File: src/rtl/button_conditioner.sv
// Push-button front end: per-channel 2-FF synchronizer, counter debouncer and press-pulse generator.
// Define BTN_COND_HOLD_EN to build the per-channel long-press hold counters; otherwise hold_flag is tied low.
module button_conditioner #(
    parameter int N_BTN           = 3,
    parameter int DEBOUNCE_CYCLES = 1_000_000,
    parameter int HOLD_CYCLES     = 100_000_000
) (
    input  logic             clk,
    input  logic             rstn,
    input  logic [N_BTN-1:0] btn_raw,
    output logic [N_BTN-1:0] btn_db,
    output logic [N_BTN-1:0] press_pulse,
    output logic [N_BTN-1:0] hold_flag
);

    localparam int CNT_W = $clog2(DEBOUNCE_CYCLES);
    localparam logic [CNT_W-1:0] CNT_LAST = CNT_W'(DEBOUNCE_CYCLES - 1);

    // The counter width only covers 0..DEBOUNCE_CYCLES-1, so tiny values would break it.
    if (DEBOUNCE_CYCLES < 2) begin : g_bad_debounce
        $error("button_conditioner: DEBOUNCE_CYCLES must be >= 2");
    end
    if (HOLD_CYCLES < 1) begin : g_bad_hold
        $error("button_conditioner: HOLD_CYCLES must be >= 1");
    end

    genvar gi;
    for (gi = 0; gi < N_BTN; gi++) begin : g_ch
        logic             sync1_q;
        logic             sync2_q;
        logic             db_q;
        logic             db_d;
        logic             pulse_q;
        logic             pulse_d;
        logic [CNT_W-1:0] cnt_q;
        logic [CNT_W-1:0] cnt_d;

        // A level is accepted only after DEBOUNCE_CYCLES consecutive disagreeing samples.
        always_comb begin
            db_d  = db_q;
            cnt_d = '0;
            if (sync2_q != db_q) begin
                if (cnt_q == CNT_LAST) begin
                    db_d = sync2_q;
                end else begin
                    cnt_d = cnt_q + CNT_W'(1);
                end
            end
            pulse_d = db_q & ~db_d;
        end

        always_ff @(posedge clk or negedge rstn) begin
            if (!rstn) begin
                sync1_q <= 1'b1;
                sync2_q <= 1'b1;
                db_q    <= 1'b1;
                cnt_q   <= '0;
                pulse_q <= 1'b0;
            end else begin
                sync1_q <= btn_raw[gi];
                sync2_q <= sync1_q;
                db_q    <= db_d;
                cnt_q   <= cnt_d;
                pulse_q <= pulse_d;
            end
        end

        assign btn_db[gi]      = db_q;
        assign press_pulse[gi] = pulse_q;

`ifdef BTN_COND_HOLD_EN
        localparam int HOLD_W = $clog2(HOLD_CYCLES + 1);
        localparam logic [HOLD_W-1:0] HOLD_MAX = HOLD_W'(HOLD_CYCLES);

        logic [HOLD_W-1:0] hold_cnt_q;
        logic [HOLD_W-1:0] hold_cnt_d;
        logic              hold_q;
        logic              hold_d;

        // Count is based on the current level so the flag rises HOLD_CYCLES edges after the fall,
        // while the flag itself looks at the next level so it drops on the release edge.
        always_comb begin
            hold_cnt_d = '0;
            if (!db_q) begin
                hold_cnt_d = (hold_cnt_q == HOLD_MAX) ? hold_cnt_q : hold_cnt_q + HOLD_W'(1);
            end
            hold_d = ~db_d & (hold_cnt_d == HOLD_MAX);
        end

        always_ff @(posedge clk or negedge rstn) begin
            if (!rstn) begin
                hold_cnt_q <= '0;
                hold_q     <= 1'b0;
            end else begin
                hold_cnt_q <= hold_cnt_d;
                hold_q     <= hold_d;
            end
        end

        assign hold_flag[gi] = hold_q;
`else
        assign hold_flag[gi] = 1'b0;
`endif
    end

endmodule

File: config.mk
export PLATFORM = ihp-sg13g2
export DESIGN_NAME = button_conditioner
export DESIGN_NICKNAME = d
export VERILOG_FILES = /design/src/rtl/button_conditioner.sv
export SDC_FILE = /design/constraint.sdc
export NUM_CORES = 1
export LEC_CHECK = 0
export BUFFER_PORTS_ARGS = -buffer_cell sg13g2_buf_2
export CORE_UTILIZATION = 45
export CTS_BUF_LIST = sg13g2_buf_4
export DETAILED_ROUTE_END_ITERATION = 12
export PLACE_DENSITY_LB_ADDON = 0.08
export SYNTH_ARGS = -nofsm -noshare
export SYNTH_HDL_FRONTEND = slang
export SYNTH_SLANG_ARGS = --single-unit
export TNS_END_PERCENT = 100
File: constraint.sdc
create_clock -name clk -period 2.1 [get_ports clk]
set_input_delay 0.21 -clock clk [delete_from_list [all_inputs] [get_ports clk]]
set_output_delay 0.21 -clock clk [all_outputs]
set_load 0.005 [all_outputs]
==> results.md, run 1 <==
* Starting DRT DRC Count at 162
* Max-fanout violation count at 1
* CTS Sinks at 72
* Chip Width at 155 um
* Synth unique cells at 30
* Tap cell count at 0
* Pin count of the biggest net entering global routing at 17
* RSZ-0062 raised after global routing: no
* Final setup fails at 0
* Final period util at 0.657
* Share of layout cells above drive strength 1 at 0.0803
* Area Growth Syn to Fin at 6.55%
* Die ar. at 0.0242 mm^2
* Pwr/cell area at 367 mW/mm^2
* Initial antenna violation count at 0
* Io pins at 14
* Post-Route WL at 8990 um
* Total power at 0.00255 W
* Global Route Usage Sum at 0.0554
* Number of CTS-inserted buffers at 17
* Avg Cell Area, Syn at 17.6 um^2
* Core area at 0.0141 mm^2
* Min-delay worst type: primary input to async pin
* Global-route wire length before repair at 15600 um
* Required time worst endpoint at 2230 ps
* Ys flop type: dfrbpq_1
* Yosys warns at 1
* TNS Setup at 0 ps
* Kind of critical path: register to register
* Grt total ovfl at 0
* Post-route cell area at 0.00696 mm^2
* Synth cell count leaders: dfrbpq_1 (72), nor2_1 (41), xnor2_1 (32), nor4_1 (29), inv_1 (21)
* Initial core utilization at 0.465
* Top cells by area, synth: dfrbpq_1 (54%), xnor2_1 (7.1%), nor4_1 (4.8%), nor2_1 (4.6%), nand4_1 (2.7%)
* VDD IR max at 4.80 mV
* H-tree depth at 4
* Drt drc at 0
* Failing checks: max-fanout violations
* Wire length per cell at 21.9 um
* HPWL Detailed at 6340 um
* Slew @ Worst Pin at 371 ps
* Crit end category: register
* Worst-skew pair later-pin latency at 280 ps
* Startpoint types: register
* ANT cells at 0
* CTS clk-pin slew, worst paths at 50 ps
* Vias at 2671
* Sequential share of the synthesized area at 0.540
* Slew margin rel. at 0.852
* GPL Wtd Cong at 0.472
* Vias per cell at 6.50
* FILL cells at 801
* Slew Limit Fails at 0
* Leak Pwr at 470 nW
* Synthesized area at 0.00653 mm^2
* Root buffer cell: buf_4
* Fin. Hold Viols at 0
* Synth top area share at 0.540
* Max Cap Violations at 0
* Vias in the first global route at 2717
* Worst EP arrival at 1510 ps
* Final Critical Period at 1380 ps
* Status: complete, but fails checks
* TritonCTS clock tree: built
* Post-synthesis instance total at 371
* Area after DPL at 0.00662 mm^2
* Synth Register Bits at 72
* Number of port buffers at 10
* Skew final at 5.30 ps
* Post-CTS setup buffer count at 0
* Most frequent cell after synthesis: dfrbpq_1
* Max FO, Critical Path at 8
* Max clock buf depth at 2
* Final net count at 410
* Area leader, netlist: dfrbpq_1
* Core Util, Final at 0.495
* Die Y at 155 um
* Rows at 31
* DRT Pass-1 Iters at 4
* Antenna viol nets, final at 0
* Maximum achievable frequency at 0.725 GHz
power breakdown:
group | total [W] | switching (W) | internal [W]
clock | 0.000621 | 0.000315 | 0.000306
sequential | 0.00188 | 0.0000119 | 0.00187
combinational | 0.0000551 | 0.0000353 | 0.0000198
total | 0.00255 | 0.000362 | 0.00219
cells by family (layout without fill, tap and decap cells):
| family | after synthesis | in the layout | share of synthesized area |
|---|---|---|---|
| xor+xnor | 43 | 43 | 0.0955 |
| flops | 72 | 72 | 0.540 |
| compound gates | 32 | 32 | 0.0486 |
| buf+inv | 43 | 81 | 0.0447 |
| simple gates | 177 | 177 | 0.262 |
| other cells | 1 | 3 | 0.00111 |
| mux | 3 | 3 | 0.00833 |
flip-flops by register name, summed over array words and instances, names as in the netlist:
signal        count
g_ch.sync1_q      3
g_ch.sync2_q      3
g_ch.db_q         3
g_ch.cnt_q       60
g_ch.pulse_q      3
worst paths after layout:
check / from / endpoint / slack (ps) / depth (start not counted)
max: g_ch[1].cnt_q[0] / g_ch[1].cnt_q[18] / 720 / 4
min: rstn / g_ch[1].cnt_q[15] / 170 / 1
max reg2reg: g_ch[1].cnt_q[0] / g_ch[1].cnt_q[18] / 720 / 4
min reg2reg: g_ch[0].sync1_q / g_ch[0].sync2_q / 200 / 0
max in group asynchronous: rstn / g_ch[2].cnt_q[9] / 1360 / 4
min in group clk: g_ch[0].sync1_q / g_ch[0].sync2_q / 200 / 0
worst max-delay path: stages (launching register included):
cell and delay [ps]:
dfrbpq_1 240, nand4_1 340, nor3_2 340, a21oi_1 130, nor4_1 170
what timing repair did:
item                                   4_1_cts  5_1_grt
endpoints found under the hold margin        0        3
hold buffers                                 0        3
gates resized for setup                      0        0
final cells by class:
type | count | area, um^2 | share of cell area
tie | 3 | 21.8 | 0.00313
multi-input combinational | 255 | 2710 | 0.389
timing repair buffer | 35 | 301 | 0.0433
sequential | 72 | 3530 | 0.507
inverter | 21 | 114 | 0.0164
clock inverter | 8 | 43.5 | 0.00625
clock buffer | 17 | 247 | 0.0354
placed cells by master (no fill, tap or decap), types with 3 or more instances in the layout:
cell type,netlist,routed
mux2_1,3,3
nor2_1,41,41
nand2_1,15,15
nand3_1,18,18
or3_1,5,5
dfrbpq_1,72,72
buf_4,2,17
o21ai_1,14,14
xor2_1,11,11
nor4_1,29,29
tielo,1,3
and2_1,4,4
a221oi_1,5,5
dlygate4sd3_1,0,3
and4_1,6,6
buf_2,2,11
or2_1,5,5
xnor2_1,32,32
nand2b_1,5,5
or4_1,3,3
inv_1,21,29
buf_1,18,21
nand4_1,16,16
and3_1,5,5
a21oi_1,13,13
nor3_1,17,17
through the flow:
| step | hold slack, ps | instances | setup slack, ps |
|---|---|---|---|
| 5_1_grt | 141 | 411 | 531 |
| 2_1_floorplan | 184 | 373 | 967 |
| 3_3_place_gp | 184 | 383 | 805 |
| 4_1_cts | 16.7 | 408 | 725 |
| 3_5_place_dp | 187 | 383 | 743 |
| 6_report | 170 | 411 | 720 |
layer usage:
metal | track usage | wire length, um
Metal2 | 0.134 | 4780
Metal5 | 0 | 0
Metal3 | 0.0921 | 4150
Metal4 | 0 | 57
No activity file was read; power rests on OpenSTA's default activity.
==> run 2, diff against run 1 <==
==> constraint.sdc (replaced) <==
create_clock -name clk -period 1.2 [get_ports clk]
set_input_delay 0.12 -clock clk [delete_from_list [all_inputs] [get_ports clk]]
set_output_delay 0.12 -clock clk [all_outputs]
set_load 0.005 [all_outputs]
==> run 2 against run 1 <==
Against the previous run:
- the run still ends with max-fanout violations unresolved
- sequential power grew 74%
- non-clock buffer count grew 42
- cell area grew 5.8%
- register-to-register slack lost 650 ps
- total power grew 76%
- maximum frequency grew 23%
- flip-flop and latch count is the same
==> results.md, run 2 (same netlist as run 1, synthesis figures left out) <==
* Worst EP arrival at 1280 ps
* DRT Pass-1 Iters at 4
* GPL Wtd Cong at 0.472
* Rows at 31
* TNS Setup at 0 ps
* Max clock buf depth at 2
* Number of CTS-inserted buffers at 17
* Global Route Usage Sum at 0.0583
* Vias at 2796
* Status: complete, but fails checks
* Final Critical Period at 1130 ps
* HPWL Detailed at 6950 um
* Skew final at 4.85 ps
* Pint at 0.00385 W
* Area of the multi-input gates at 0.00273 mm^2
* Crit end category: register
* Max Cap Violations at 0
* Number of port buffers at 10
* Chip Width at 155 um
* CTS Sinks at 72
* Switch share at 0.142
* CTS clk-pin slew, worst paths at 40 ps
* Biggest register: g_ch.cnt_q
* Core area at 0.0141 mm^2
* Global-route wire length before repair at 16500 um
* Initial core utilization at 0.465
* Slew Limit Fails at 0
* Root buffer cell: buf_4
* Slew @ Worst Pin at 262 ps
* Combinational group share of total power at 0.026
* Tap cell count at 0
* TritonCTS clock tree: built
* Startpoint types: register
* H-tree depth at 4
* Min-delay worst type: primary input to async pin
* Area Growth Syn to Fin at 12.7%
* Antenna viol nets, final at 0
* FF+latch area at 0.00354 mm^2
* Final net count at 452
* Initial antenna violation count at 0
* Maximum achievable frequency at 0.888 GHz
* Worst R2R Start: g_ch[0].cnt_q[11]
* FILL cells at 811
* Max-fanout violation count at 1
* Pin count of the biggest net entering global routing at 17
* Vias per cell at 6.17
* Die Y at 155 um
* Grt total ovfl at 0
* RSZ-0062 raised after global routing: no
* Kind of critical path: register to register
* Final setup fails at 0
* Io pins at 14
* Pwr/cell area at 609 mW/mm^2
* Drt drc at 0
* R2R Path End: g_ch[0].cnt_q[15]
* Die ar. at 0.0242 mm^2
* Max FO, Critical Path at 6
* Leak Pwr at 440 nW
* Max reg flops at 60
* Worst hold margin at 63.2 ps
* Fin. Hold Viols at 0
* Starting DRT DRC Count at 167
* Seq pwr share at 0.732
* Commonest non-fill, non-tap cell in the layout: dfrbpq_1
* R2r setup slk at 70 ps
* Post-Route WL at 9600 um
* VDD IR max at 14.6 mV
* Vias in the first global route at 2886
* Psw at 0.000635 W
* ANT cells at 0
* Final period util at 0.938
* Clock Power Share at 0.242
* Share of layout cells above drive strength 1 at 0.110
* Worst-skew pair later-pin latency at 280 ps
* Slew margin rel. at 0.895
* Worst Reg-to-Reg Cells at 6
* Failing checks: max-fanout violations
* Leading cell types in the layout, fill and taps excluded: dfrbpq_1 (67), buf_1 (54), nor2_1 (40)
* Wire length per cell at 21.2 um
* Required time worst endpoint at 1360 ps
[run 2: cell count changes in the layout (fill, tap and decap cells not counted), moves of 2 or more]
cell / change
nor4_1: -2
buf_1: +33
buf_2: +4
dfrbpq_1: -5
nor4_2: +2
dfrbpq_2: +5
buf_8: +2
buf_4: +3
[run 2: cell type report]
cell class,count,area share
flip-flops and latches,72,0.480
multi-input cells,255,0.371
repair buffers,77,0.0907
clock buffers,17,0.0335
inverters,21,0.0155
clock inverters,8,0.00591
tie cells,3,0.00296
[run 2: metrics by stage]
step | instance area [um^2] | instances | utilization | setup WS [ps] | power [W]
2_1_floorplan | 6550 | 373 | - | 67.1 | 0.00337
6_report | 7360 | 453 | 0.524 | 74.0 | 0.00448
5_1_grt | 7360 | 453 | 0.524 | 1.08 | 0.00464
4_1_cts | 7280 | 449 | 0.518 | 27.7 | 0.00452
3_3_place_gp | 6940 | 421 | 0.494 | 57.9 | 0.00343
3_5_place_dp | 6940 | 421 | 0.494 | 47.4 | 0.00344
[run 2: worst max-delay path by stage]
stage	startpoint	to	slack (ps)	depth (start not counted)
floorplan	g_ch[0].cnt_q[0]	g_ch[0].cnt_q[18]	70	6
global placement	g_ch[0].cnt_q[2]	g_ch[0].cnt_q[15]	60	5
detailed placement	g_ch[0].cnt_q[2]	g_ch[0].cnt_q[15]	50	5
CTS	g_ch[0].cnt_q[2]	g_ch[0].cnt_q[15]	30	5
global route	g_ch[0].cnt_q[7]	g_ch[0].cnt_q[16]	1	5
finish	g_ch[0].cnt_q[11]	g_ch[0].cnt_q[15]	70	6
[run 2: what timing repair did]
action / 4_1_cts / 5_1_grt
hold buffers: 3 / 0
resized for setup: 0 / 10
setup buffers: 0 / 4
setup endpoints to repair: 0 / 23
hold endpoints to repair: 3 / 0
[run 2: per-layer routing]
layer	vias up	wire length, um	track usage	share of wire
Metal1	1519	-	-	-
Metal5	-	0	0	0
Metal2	1255	5280	0.145	0.55
Metal3	22	4250	0.0941	0.44
Metal4	0	68	0	0.0071
[run 2: critical path: stages (launching register included)]
cell      delay (ps)
dfrbpq_2         220
nand4_1          120
or4_1            260
buf_1             90
buf_2             80
or3_2            160
a21oi_1           70
[run 2: power by group through the flow]
stage,Combinational (W),Sequential [W],Clock (W)
floorplan,0.0000407,0.00333,0
global placement,0.000114,0.00332,0
detailed placement,0.000114,0.00332,0
CTS,0.000121,0.00328,0.00112
global route,0.000136,0.00328,0.00122
finish,0.000118,0.00328,0.00108
